$ cat src/rtl/tact_pkg.sv
// Shared constants for the Tact1 button path: pin polarity and classification FSM encodings.
package tact_pkg;

  localparam logic TACT_ON  = 1'b0;
  localparam logic TACT_OFF = 1'b1;

  typedef enum logic [1:0] {
    ST_IDLE = 2'h0,
    ST_HELD = 2'h1,
    ST_LONG = 2'h2
  } tact_state_t;

endpackage

$ cat src/rtl/sync2.sv
// Two-flop synchroniser for asynchronous pin inputs; RST_VAL is the level both flops reset to.
module sync2 #(
  parameter logic RST_VAL = 1'b1
) (
  input  logic CLK_24MHz,
  input  logic RST,
  input  logic d,
  output logic q
);

  logic s1;

  always_ff @(posedge CLK_24MHz) begin
    if (RST) begin
      s1 <= RST_VAL;
      q  <= RST_VAL;
    end else begin
      s1 <= d;
      q  <= s1;
    end
  end

endmodule

$ cat src/rtl/tact_debounce.sv
// Tact1 button front end: synchronise, debounce, then classify each press as short or long.
// Define TACT_REPEAT_EN to make LONG_PULSE auto-repeat every REPEAT_CYCLES while held.
module tact_debounce
  import tact_pkg::*;
#(
  parameter int DB_CYCLES     = 120000,
  parameter int LONG_CYCLES   = 24000000,
  parameter int REPEAT_CYCLES = 4800000
) (
  input  logic CLK_24MHz,
  input  logic RST,
  input  logic TACT_IN,
  output logic PRESSED,
  output logic PRESS_PULSE,
  output logic RELEASE_PULSE,
  output logic SHORT_PULSE,
  output logic LONG_PULSE
);

  localparam int DB_W   = $clog2(DB_CYCLES);
  localparam int HOLD_W = $clog2(LONG_CYCLES);
`ifdef TACT_REPEAT_EN
  localparam int REP_W  = $clog2(REPEAT_CYCLES);
`endif

  logic              s2;
  logic              stable;
  logic [DB_W-1:0]   db_cnt;
  logic              press_evt;
  logic              release_evt;
  tact_state_t       state, state_nxt;
  logic [HOLD_W-1:0] hold_cnt, hold_nxt;
  logic              short_nxt;
  logic              long_nxt;
`ifdef TACT_REPEAT_EN
  logic [REP_W-1:0]  rep_cnt, rep_nxt;
`endif

  sync2 #(.RST_VAL(TACT_OFF)) u_sync (
    .CLK_24MHz(CLK_24MHz),
    .RST      (RST),
    .d        (TACT_IN),
    .q        (s2)
  );

  // Stable level only follows s2 after DB_CYCLES consecutive disagreeing samples.
  always_ff @(posedge CLK_24MHz) begin
    if (RST) begin
      stable <= TACT_OFF;
      db_cnt <= '0;
    end else if (s2 == stable) begin
      db_cnt <= '0;
    end else if (db_cnt == DB_W'(DB_CYCLES - 1)) begin
      stable <= s2;
      db_cnt <= '0;
    end else begin
      db_cnt <= db_cnt + 1'b1;
    end
  end

  assign press_evt   = (stable == TACT_ON)  && !PRESSED;
  assign release_evt = (stable == TACT_OFF) &&  PRESSED;

  always_ff @(posedge CLK_24MHz) begin
    if (RST) begin
      state         <= ST_IDLE;
      hold_cnt      <= '0;
      PRESSED       <= 1'b0;
      PRESS_PULSE   <= 1'b0;
      RELEASE_PULSE <= 1'b0;
      SHORT_PULSE   <= 1'b0;
      LONG_PULSE    <= 1'b0;
`ifdef TACT_REPEAT_EN
      rep_cnt       <= '0;
`endif
    end else begin
      state         <= state_nxt;
      hold_cnt      <= hold_nxt;
      PRESSED       <= (stable == TACT_ON);
      PRESS_PULSE   <= press_evt;
      RELEASE_PULSE <= release_evt;
      SHORT_PULSE   <= short_nxt;
      LONG_PULSE    <= long_nxt;
`ifdef TACT_REPEAT_EN
      rep_cnt       <= rep_nxt;
`endif
    end
  end

  // Release is tested before the long threshold so a coincident release classifies as short.
  always_comb begin
    state_nxt = state;
    hold_nxt  = hold_cnt;
    short_nxt = 1'b0;
    long_nxt  = 1'b0;
`ifdef TACT_REPEAT_EN
    rep_nxt   = rep_cnt;
`endif
    case (state)
      ST_IDLE: begin
        if (press_evt) begin
          state_nxt = ST_HELD;
          hold_nxt  = '0;
        end
      end
      ST_HELD: begin
        if (release_evt) begin
          state_nxt = ST_IDLE;
          short_nxt = 1'b1;
        end else if (hold_cnt == HOLD_W'(LONG_CYCLES - 1)) begin
          state_nxt = ST_LONG;
          long_nxt  = 1'b1;
`ifdef TACT_REPEAT_EN
          rep_nxt   = '0;
`endif
        end else begin
          hold_nxt = hold_cnt + 1'b1;
        end
      end
      ST_LONG: begin
        if (release_evt) begin
          state_nxt = ST_IDLE;
`ifdef TACT_REPEAT_EN
          rep_nxt   = '0;
`endif
        end
`ifdef TACT_REPEAT_EN
        else if (rep_cnt == REP_W'(REPEAT_CYCLES - 1)) begin
          long_nxt = 1'b1;
          rep_nxt  = '0;
        end else begin
          rep_nxt = rep_cnt + 1'b1;
        end
`endif
      end
      default: state_nxt = ST_IDLE;
    endcase
  end

endmodule
$ cat config.mk
export PLATFORM = asap7
export DESIGN_NAME = tact_debounce
export DESIGN_NICKNAME = d
export VERILOG_FILES = /design/src/rtl/tact_pkg.sv /design/src/rtl/sync2.sv /design/src/rtl/tact_debounce.sv
export SDC_FILE = /design/constraint.sdc
export NUM_CORES = 1
export LEC_CHECK = 0
export BUFFER_PORTS_ARGS = -buffer_cell BUFx2_ASAP7_75t_R
export CAP_MARGIN = 20
export CORE_MARGIN = 1
export CORE_UTILIZATION = 50
export CORNER = TC
export DETAILED_ROUTE_END_ITERATION = 16
export HOLD_SLACK_MARGIN = 5.0
export PLACE_DENSITY = 0.77
export SYNTH_ARGS = -nofsm -noshare
export SYNTH_HDL_FRONTEND = slang
export SYNTH_SLANG_ARGS = --single-unit
$ cat constraint.sdc
# times in ps, capacitances in fF
create_clock -name CLK_24MHz -period 360 [get_ports CLK_24MHz]
set_input_delay 36 -clock CLK_24MHz [delete_from_list [all_inputs] [get_ports CLK_24MHz]]
set_output_delay 36 -clock CLK_24MHz [all_outputs]
set_load 2 [all_outputs]
Word level (Yosys, flattened, before mapping)
Index checks and enable logic that the tools add are counted.

Flip-flop bits (word level): 52. Input port bits: 3. Output and inout port bits: 5. Word-level logic and storage cells: 48.

Mux-type cells: 11. Add/sub/neg operators: 2. Reduce and logical (&&, ||, !) cells: 11. Eq/ne operators: 10. Bitwise operators: 3.

Operators with widths (number): $mux 25 (3); $pmux 25 s2 (1); $add 25x1->25 const B (1); $eq 25x25->1 const B (1); $add 17x1->17 const B (1); $eq 17x17->1 const B (1); $mux 2 (4); $ne 2x2->1 const B (4); $pmux 2 s3 (1); $reduce_or 3->1 (2); $reduce_and 4->1 (1); $ne 3x3->1 const B (1); $not 1->1 (3); $reduce_and 3->1 (1); $eq 2x1->1 const B (1); $eq 2x2->1 const B (1); $logic_and 1x1->1 (2); $logic_not 2->1 (1); $mux 1 (2); $reduce_and 2->1 (1); $reduce_bool 2->1 (1); $reduce_or 2->1 (1); $eq 1x1->1 (1); $logic_not 1->1 (1).

Longest topological paths before layout
Gate-level depths: netlist (run 1).

Depth after elaboration: 4. Gate-level depth with buffers: 7. Gate-level depth less buffers: 5.

Cells and area by module
A second synthesis (run 1) with hierarchy kept.

Cell total of the unflattened synthesis: 270. Area, all modules: 35.867 um2.

Modules (own cells, without submodules): tact_debounce (area an instance 34.861 um2, times used 1, seq. area each 14.580 um2, cells an instance 264); sync2 (area an instance 1.006 um2, times used 1, seq. area each 0.583 um2, cells an instance 6).

Worst setup path after synthesis (run 1)
Ideal clock, no wire load.

Path kind: flip-flop to flip-flop. Start: register hold_cnt[0]. End: register hold_cnt[23]. Library setup time: 21.1 ps. Path buffers: 2. Clock period less this slack: 312.0 ps. Arrival: 290.9 ps. Setup slack: 48.0 ps. Data required time: 338.9 ps. Stages on the path, launching flop included: 8. Cell sequence: DFFHQNx1 -> OR5x1 -> BUFx6f -> OR3x1 -> OR4x1 -> BUFx6f -> OR5x1 -> OAI21x1.

Word-level cells in the longest chain between the ends: 4. Elaborated cells on any way between the ends: 7. Classes of those cells: add/sub: 1; eq/ne: 2; mux: 3; reduce/logical: 1.

RTL lines: start, declared (line tact_debounce.sv:32) `logic [HOLD_W-1:0] hold_cnt, hold_nxt;`; start signal, assigned (line tact_debounce.sv:78) `hold_cnt <= hold_nxt;`; $add 25x1->25 (line tact_debounce.sv:117) `hold_nxt = hold_cnt + 1'b1;`; $mux 25 (line tact_debounce.sv:110) `end else if (hold_cnt == HOLD_W'(LONG_CYCLES - 1)) begin`; $mux 25 (line tact_debounce.sv:107) `if (release_evt) begin`; $pmux 25 s2 (line tact_debounce.sv:99) `case (state)`.

Parallel ways exist; a longest one is shown, timed or not. The select of a mux whose other input is x is not followed. A chain may end at the register's enable or synchronous reset.

Final worst setup path (run 1)
Start: register hold_cnt[3]. End: register hold_cnt[23].

Same word-level chain as after synthesis.

==> qor.yml, run 1 <==
setup_path:
  critical-path-slowest-cell: "OR5x1"
  slowest_delay_ps: 69
  crit_chain: "OR5x1, OR3x1, OR4x1, OR5x1, OAI21x1"
  worstPathArrival_ps: 373
  cp-end-kind: "flip-flop"
  worstPathMaxFanout: 7
  crit_path_start_kind: "flip-flop"
  worstPathRequired_ps: 404
  crit_top_cell: "OR5x1"
  crit_type: "flip-flop to flip-flop"
die:
  initial_core_util_pct: 51.05
  core_region_area_um2: 75.12
  die_y_um: 10.76
  num_rows: 32
  die_width_um: 10.76
  ios: 8
  die_area_um2: 115.7
drt:
  drc: 0
  routedLengthm2_um: 228
  viasPerCell: 6.757
  first_pass_iters: 4
  wl_um: 589
  post_drt_wl_per_cell_um: 1.554
  dr_wl_m4_um: 42
  final_antenna_net_count: 0
  wl_m3_um: 308
  vias: 2561
  first_iter_violations: 27
finish:
  drive_gt1_share_pct: 27.94
  mostFrequentLayoutCells: "DFFHQNx1, INVx1, AND2x2"
  antenna_cells: 0
  area_delta_synth_final_pct: 6.465
  layout_commonest_cell: "DFFHQNx1"
  layout.nets: 317
power:
  sw_frac_of_total_pct: 23.50
  power.leakage_nw: 37.17
  power_mw: 0.2536
  seqPwrFrac_pct: 66.9
  p_switching_mw: 0.05961
  combinationalPowerShare_pct: 2.3
  ir_drop_uv: 2132
  pwr-share-clk_pct: 30.8
  p_per_area_mw_per_mm2: 6213
  p_int_mw: 0.1940
yosys:
  synth_nets: 309
  netlist_area_um2: 38.35
  syn_area_per_cell_um2: 0.1253
  yosysTopAreaCell: "DFFHQNx1"
  yosysWarnings: 1
  netlist.area_leader.share_pct: 39.54
  synth.area.top_cells: "DFFHQNx1, AND2x2, INVx1"
  synth-seq-area-share_pct: 39.54
  ys_ff_latch: 52
  syn_inst: 306
  ys_types: 28
sta:
  rsz0062_at_grt: "no"
  clock_skew_ps: 7.159
  setup_tns_ps: 0
  whs_ps: 9.612
  timing.final.crit_share_pct: 91.54
  fmax_ghz: 3.034
  relSlewSlack_pct: 65.64
  fin_crit_ps: 329.6
  final_max_slew_viol_count: 0
  setup_viol: 0
  worst_pin_slew_ps: 110.0
  hold_viol_final: 0
global_route:
  first_global_vias: 2339
  groute.usage.overall_pct: 6.684
  grt_pass1_wl_um: 992
  grt_max_degree: 24
  grt_overflow: 0
place:
  place.gp.congestion: 0.5177
  dp_hpwl_um: 435.4
  numPortBuffers: 7
clock_tree:
  cts_resized: 0
  cts.sinks: 52
  cts_buffers: 5
  clk_pin_slew_ps: 50
  clock_latency_ps: 60
  cts_tree: "built"
  max-clock-path-buffers: 2
  htree_levels: 2
  root_buffer: "BUFx2"
flow_run:
  drv_cap: 0
outcome:
  status: "completed"
min_path:
  hold_class: "input pin to flip-flop"
-- metal layers --
layer / GRT usage, % / part of all wire, %
M4: 1.614 / 7.1
M3: 14.09 / 52
M5: 1.901 / 1.7
M6: 0 / 0
M2: 14.77 / 39
M7: 0 / 0
-- synthesized netlist by cell type, drive strengths merged --
cell	number
OA211	2
AND4	7
BUF	14
AND2	24
OR4	16
OAI21	8
NAND3	1
OR2	11
AOI21	4
XOR2	4
AO21	15
NOR2	11
NAND2	12
AO31	1
AND5	3
AND3	20
AO32	1
NOR3	4
OA22	4
OR3	19
OR5	11
DFFHQN	52
INV	43
XNOR2	4
OA21	14
OA31	1
-- flip-flops by register name, summed over array words and instances, names as in the netlist --
signal         cells
SHORT_PULSE        1
u_sync.s1          1
u_sync.q           1
PRESSED            1
PRESS_PULSE        1
hold_cnt          25
RELEASE_PULSE      1
state              2
LONG_PULSE         1
db_cnt            17
stable             1
-- layout make-up --
| type | count | area (um2) |
|---|---|---|
| clock buffer | 6 | 0.4811 |
| clock inverter | 2 | 0.1750 |
| fill | 383 | 34.29 |
| inverter | 43 | 1.881 |
| multi-input combinational | 197 | 20.08 |
| sequential | 52 | 15.16 |
| tap | 64 | 1.866 |
| timing repair buffer | 15 | 1.181 |
-- path summary, 6_finish.rpt --
kind	startpoint	endpoint	slack (ps)	depth (start not counted)
max	hold_cnt[3]$_SDFFE_PP0P_	hold_cnt[23]$_SDFFE_PP0P_	30	5
min reg2reg	u_sync.s1$_SDFF_PP1_	u_sync.q$_SDFF_PP1_	46	1
max reg2reg	hold_cnt[3]$_SDFFE_PP0P_	hold_cnt[23]$_SDFFE_PP0P_	30	5
min	RST	stable$_SDFFE_PP1P_	10	2
-- critical path: cells and delay by family, from the launching register on --
| kind | cells | cell delay [ps] |
|---|---|---|
| simple gates | 4 | 237 |
| flops | 1 | 65 |
| compound gates | 1 | 10 |
-- through the flow --
step / instance area, um2 / setup slack [ps] / instances / util, %
floorplan: 38.35 / 47.99 / 306 / -
global placement: 40.02 / 41.41 / 369 / 53.28
detailed placement: 40.02 / 38.19 / 369 / 53.28
CTS: 40.75 / 32.01 / 378 / 54.25
global route: 40.82 / 21.93 / 379 / 54.35
finish: 40.82 / 30.45 / 379 / 54.35
-- logic make-up (layout without fill, tap and decap cells) --
group           Yosys count  count (layout)  share of synthesized area [%]
buf+inv                  57              66                          8.099
simple gates            139             139                          34.60
flops                    52              52                          39.54
xor+xnor                  8               8                          3.346
compound gates           50              50                          14.41
-- power by group through the flow --
stage	combinational (mW)	sequential (mW)	clock, mW
floorplan	0.00468	0.178	0
global placement	0.00552	0.178	0
detailed placement	0.00553	0.178	0
CTS	0.00571	0.170	0.0788
global route	0.00617	0.170	0.0834
finish	0.00580	0.170	0.0781
-- what timing repair did --
| item | CTS | global route |
|---|---|---|
| setup buffers | 0 | 0 |
| hold buffers | 1 | 1 |
| endpoints found under the hold margin | 1 | 1 |
Note: power is estimated with default switching activity, not from simulation.
==> run 2, diff against run 1 <==
--- a/config.mk
+++ b/config.mk
@@ -5,12 +5,12 @@
 export SDC_FILE = /design/constraint.sdc
 export NUM_CORES = 1
 export LEC_CHECK = 0
-export BUFFER_PORTS_ARGS = -buffer_cell BUFx2_ASAP7_75t_R
 export CAP_MARGIN = 20
 export CORE_MARGIN = 1
 export CORE_UTILIZATION = 50
 export CORNER = TC
 export DETAILED_ROUTE_END_ITERATION = 16
+export DONT_BUFFER_PORTS = 1
 export HOLD_SLACK_MARGIN = 5.0
 export PLACE_DENSITY = 0.77
 export SYNTH_ARGS = -nofsm -noshare
==> qor.yml, run 2 (synthesis results as in run 1) <==
outcome:
  status: "completed"
global_route:
  groute.usage.overall_pct: 7.026
  first_global_vias: 2409
  grt_max_degree: 24
  grt_overflow: 0
  grt_pass1_wl_um: 1038
finish:
  max_flop_register: "hold_cnt"
  final_area_um2: 40.23
  largest_reg_flops: 25
  layout_commonest_cell: "DFFHQNx1"
  mostFrequentLayoutCells: "DFFHQNx1, INVx1, AND2x2"
  drive_gt1_share_pct: 26.30
  area_delta_synth_final_pct: 4.906
  antenna_cells: 0
  layout.nets: 311
  stdcell_count: 372
  top_regs: "hold_cnt x25, db_cnt x17, state x2"
clock_tree:
  cts_buffers: 5
  cts_tree: "built"
  cts.sinks: 52
  clk_pin_slew_ps: 46
  clock_latency_ps: 59
  htree_levels: 2
  root_buffer: "BUFx2"
  max-clock-path-buffers: 2
drt:
  vias: 2542
  wl_um: 600
  viasPerCell: 6.833
  first_pass_iters: 2
  drc: 0
  final_antenna_net_count: 0
  post_drt_wl_per_cell_um: 1.613
  first_iter_violations: 52
setup_path:
  r2r-end: "hold_cnt[23]$_SDFFE_PP0P_"
  reg2regPathDepth: 5
  r2r_start: "hold_cnt[1]$_SDFFE_PP0P_"
  r2r_slack_ps: 33
  crit_type: "flip-flop to flip-flop"
  worstPathMaxFanout: 7
  cp-end-kind: "flip-flop"
  worstPathArrival_ps: 372
  crit_path_start_kind: "flip-flop"
  worstPathRequired_ps: 404
min_path:
  hp-start: "RST"
  holdPathEnd: "stable$_SDFFE_PP1P_"
  hold_class: "input pin to flip-flop"
  min_path_cells: 2
sta:
  clock_skew_ps: 7.331
  whs_ps: 9.207
  fin_crit_ps: 327.5
  fmax_ghz: 3.054
  timing.final.crit_share_pct: 90.97
  worst_pin_slew_ps: 109.8
  setup_tns_ps: 0
  relSlewSlack_pct: 65.70
  rsz0062_at_grt: "no"
  final_max_slew_viol_count: 0
  hold_viol_final: 0
  setup_viol: 0
die:
  num_rows: 32
  core_region_area_um2: 75.12
  die_area_um2: 115.7
  initial_core_util_pct: 51.05
  die_width_um: 10.76
  ios: 8
  die_y_um: 10.76
place:
  placedInstanceArea_um2: 39.42
  dp_hpwl_um: 440.7
  numPortBuffers: 0
  dpl.cell_count: 361
  place.gp.congestion: 0.5256
power:
  p_switching_mw: 0.05613
  ir_drop_uv: 1548
  pwr-share-clk_pct: 28.2
  seqPwrFrac_pct: 69.5
  power_mw: 0.2443
  sw_frac_of_total_pct: 22.98
  power.leakage_nw: 36.23
  combinationalPowerShare_pct: 2.3
  p_int_mw: 0.1881
  p_per_area_mw_per_mm2: 6073
flow_run:
  drv_cap: 0
run 2: changes by cell type in the layout (fill, tap and decap cells not counted):
cell    change
BUFx2       -5
BUFx3       -1
BUFx4f      -1
INVx3       +1
INVx5       -1
run 2: area by class of cell:
| cell class | instances | area [um2] |
|---|---|---|
| multi-input combinational | 197 | 20.08 |
| sequential | 52 | 15.16 |
| fill | 416 | 34.89 |
| inverter | 43 | 1.881 |
| clock buffer | 5 | 0.3645 |
| tap | 64 | 1.866 |
| clock inverter | 2 | 0.1458 |
| timing repair buffer | 9 | 0.7290 |
run 2: worst max-delay path by stage:
| stage | depth (start not counted) | endpoint | slack (ps) | startpoint |
|---|---|---|---|---|
| finish | 5 | hold_cnt[23]$_SDFFE_PP0P_ | 33 | hold_cnt[1]$_SDFFE_PP0P_ |
| global route | 5 | hold_cnt[23]$_SDFFE_PP0P_ | 25 | hold_cnt[1]$_SDFFE_PP0P_ |
| CTS | 5 | hold_cnt[23]$_SDFFE_PP0P_ | 34 | hold_cnt[1]$_SDFFE_PP0P_ |
| detailed placement | 5 | hold_cnt[23]$_SDFFE_PP0P_ | 38 | hold_cnt[1]$_SDFFE_PP0P_ |
| global placement | 5 | hold_cnt[23]$_SDFFE_PP0P_ | 42 | hold_cnt[1]$_SDFFE_PP0P_ |
| floorplan | 7 | hold_cnt[23]$_SDFFE_PP0P_ | 48 | hold_cnt[0]$_SDFFE_PP0P_ |
run 2: metrics by stage:
step	utilization (%)	setup WS (ps)
finish	53.55	32.51
global route	53.55	25.13
CTS	53.46	34.25
detailed placement	52.48	38.37
global placement	52.48	42.23
floorplan	-	47.99
run 2: timing repair:
item,in CTS,in global routing
setup buffers,0,0
endpoints found under the hold margin,10,1
hold buffers,3,1
setup endpoints to repair,0,0
gates resized for setup,0,0
run 2: worst max-delay path, cell delays in order (launching register included):
cell and delay (ps):
DFFHQNx1 70, OR5x1 65, OR3x1 46, OR4x1 65, OR5x1 57, OAI21x1 10
run 2: power by group through the flow:
stage	registers, mW	logic [mW]	clock network, mW
after floorplan	0.178	0.00468	0
after global placement	0.178	0.00412	0
after detailed placement	0.178	0.00418	0
after CTS	0.170	0.00539	0.0696
after global routing	0.170	0.00583	0.0743
final	0.170	0.00552	0.0690
run 2: metal layers:
metal / wire, um / part of all wire (%) / track usage [%]
M2: 245 / 41 / 15.18
M3: 303 / 51 / 14.86
M4: 37 / 6.2 / 1.722
M5: 14 / 2.3 / 2.311
M6: 0 / 0 / 0
M7: 0 / 0 / 0
==> run 3, diff against run 2 <==
--- a/config.mk
+++ b/config.mk
@@ -15,4 +15,6 @@
 export PLACE_DENSITY = 0.77
 export SYNTH_ARGS = -nofsm -noshare
 export SYNTH_HDL_FRONTEND = slang
+export SYNTH_HIERARCHICAL = 1
+export SYNTH_MINIMUM_KEEP_SIZE = 0
 export SYNTH_SLANG_ARGS = --single-unit
==> qor.yml, run 3 <==
drt:
  first_iter_violations: 64
  vias: 2482
  post_drt_wl_per_cell_um: 1.651
  viasPerCell: 6.992
  final_antenna_net_count: 0
  wl_um: 586
  drc: 0
  first_pass_iters: 3
setup_path:
  worstPathRequired_ps: 408
  crit_chain: "OR4x1, OR3x1, OR2x2, OR5x1, OR3x1, AOI21x1, BUFx2"
  cp-end-kind: "flip-flop"
  crit_type: "flip-flop to flip-flop"
  slowest_delay_ps: 73
  crit_top_cell: "OR3x1"
  critical-path-slowest-cell: "DFFHQNx1"
  path_delay_family: "simple AND/OR/NAND/NOR gates"
  worstPathMaxFanout: 6
  crit_path_start_kind: "flip-flop"
  critPathBufInv: 1
  worstPathArrival_ps: 397
die:
  core_region_area_um2: 70.51
  die_area_um2: 109.6
  die_y_um: 10.47
  die_width_um: 10.47
  ios: 8
  initial_core_util_pct: 50.87
  num_rows: 31
sta:
  worst_pin_slew_ps: 77.24
  fmax_ghz: 2.870
  fin_crit_ps: 348.4
  rsz0062_at_grt: "no"
  timing.final.crit_share_pct: 96.77
  relSlewSlack_pct: 75.86
  hold_viol_final: 0
  clock_skew_ps: 6.826
  setup_viol: 0
  final_max_slew_viol_count: 0
clock_tree:
  clock_latency_ps: 59
  cts_tree: "built"
  htree_levels: 2
  cts.sinks: 52
  cts_buffers: 5
  max-clock-path-buffers: 2
  post-cts-setup-buffers: 0
  clk_pin_slew_ps: 48
  root_buffer: "BUFx2"
finish:
  antenna_cells: 0
  fin_util_pct: 56.66
  top_regs: "hold_cnt x25, db_cnt x17, state x2"
  drive_gt1_share_pct: 27.99
  area_delta_synth_final_pct: 11.38
  layout_commonest_cell: "DFFHQNx1"
  max_flop_register: "hold_cnt"
  nFillCells: 361
  layout.nets: 295
  largest_reg_flops: 25
  mostFrequentLayoutCells: "DFFHQNx1, OR3x1, AND3x1"
yosys:
  yosysTopAreaCell: "DFFHQNx1"
  yosysWarnings: 33
  async_flop_share_pct: 0
  ys_types: 30
  netlist_area_um2: 35.87
  synth_nets: 273
  syn_inst: 270
  netlist.area_leader.share_pct: 42.28
  synth_common_cells: "DFFHQNx1, OR3x1, AND3x1, INVx1, OAI21x1"
  synth.area.top_cells: "DFFHQNx1, OR3x1, AND3x1"
  synth_most_common_cell: "DFFHQNx1"
  dominantRegCellSynth: "DFFHQNx1"
  syn_area_per_cell_um2: 0.1328
  synth-seq-area-share_pct: 42.28
  ys_ff_latch: 52
power:
  power.leakage_nw: 37.31
  power_mw: 0.2702
  ir_drop_uv: 2317
  p_per_area_mw_per_mm2: 6764
outcome:
  status: "completed"
place:
  numPortBuffers: 0
  place.gp.congestion: 0.5581
  dp_hpwl_um: 434.8
global_route:
  grt_overflow: 0
  groute.usage.overall_pct: 6.773
  grt_max_degree: 17
  first_global_vias: 2274
  grt_pass1_wl_um: 995
flow_run:
  drv_cap: 0
min_path:
  hold_class: "input pin to flip-flop"
==> run 3: changes by cell type in the layout (fill, tap and decap cells not counted), moves of 5 or more <==
| cell | previous run | this run |
|---|---|---|
| OR4x1 | 16 | 11 |
| OA211x2 | 2 | 11 |
| AND3x1 | 20 | 25 |
| OAI21x1 | 8 | 16 |
| AO21x1 | 15 | 3 |
| NOR2x1 | 11 | 6 |
| AND2x2 | 24 | 9 |
| BUFx3 | 5 | 21 |
| OA21x2 | 14 | 6 |
| INVx1 | 43 | 22 |
| OR3x1 | 19 | 28 |
==> run 3: final cells by class <==
cell class	instances	area (um2)	area share [%]
Clock inverter	1	0.1021	0.2555
Timing Repair Buffer	26	2.202	5.511
Multi-Input combinational cell	184	18.88	47.26
Sequential cell	52	15.16	37.96
Tap cell	62	1.808	4.526
Clock buffer	7	0.7727	1.934
Inverter	23	1.021	2.555
==> run 3: layer usage <==
layer  up-vias  routed length, um  track usage (%)
M7           -                  0                0
M6           0                  0                0
M5           0                 10            1.606
M4          10                 34            1.653
M3          98                313            14.63
M2        1367                228            14.80
M1        1007                  -                -
==> run 3: stage by stage <==
step	hold WS, ps	cells	cell area, um2	setup slack [ps]	TNS [ps]
after floorplan	35.89	270	35.87	-5.203	-5.203
after global placement	32.81	342	38.71	31.01	0
after detailed placement	32.72	342	38.71	27.43	0
after CTS	12.12	355	39.95	14.59	0
after global routing	10.20	355	39.95	5.390	0
final	13.99	355	39.95	11.61	0
==> run 3: worst paths after layout <==
path	slack, ps	cells past startpoint	to	from
hold / removal	14	3	u_sync/s1$_SDFF_PP1_	TACT_IN
hold reg to reg	49	1	u_sync/q$_SDFF_PP1_	u_sync/s1$_SDFF_PP1_
setup / recovery	12	7	hold_cnt[23]$_SDFFE_PP0P_	hold_cnt[5]$_SDFFE_PP0P_
setup reg to reg	12	7	hold_cnt[23]$_SDFFE_PP0P_	hold_cnt[5]$_SDFFE_PP0P_
==> run 3: logic make-up (layout without fill, tap and decap cells) <==
family / count (synthesis) / after routing / share of synthesized area [%]
buffers and inverters: 34 / 57 / 5.081
and+or+nand+nor: 131 / 131 / 34.84
DFF: 52 / 52 / 42.28
AOI/OAI and AO/OA: 49 / 49 / 16.02
xor gates and xnor gates: 4 / 4 / 1.789
==> run 3: repair_timing <==
item                      in CTS  in global routing
hold endpoints to repair      11                  0
hold buffers                   5                  0
gates resized for setup        0                  0
==> run 3: report_power, final <==
group | switching (mW) | leakage (nW) | internal (mW)
Clock | 0.0551 | 1.08 | 0.0394
Sequential | 0.000226 | 11.4 | 0.169
Combinational | 0.00374 | 24.9 | 0.00224
Total | 0.0591 | 37.3 | 0.211
==> run 3: worst min-delay path: stages <==
cell and delay (ps):
BUFx2 16, OR2x6 24, BUFx2 18
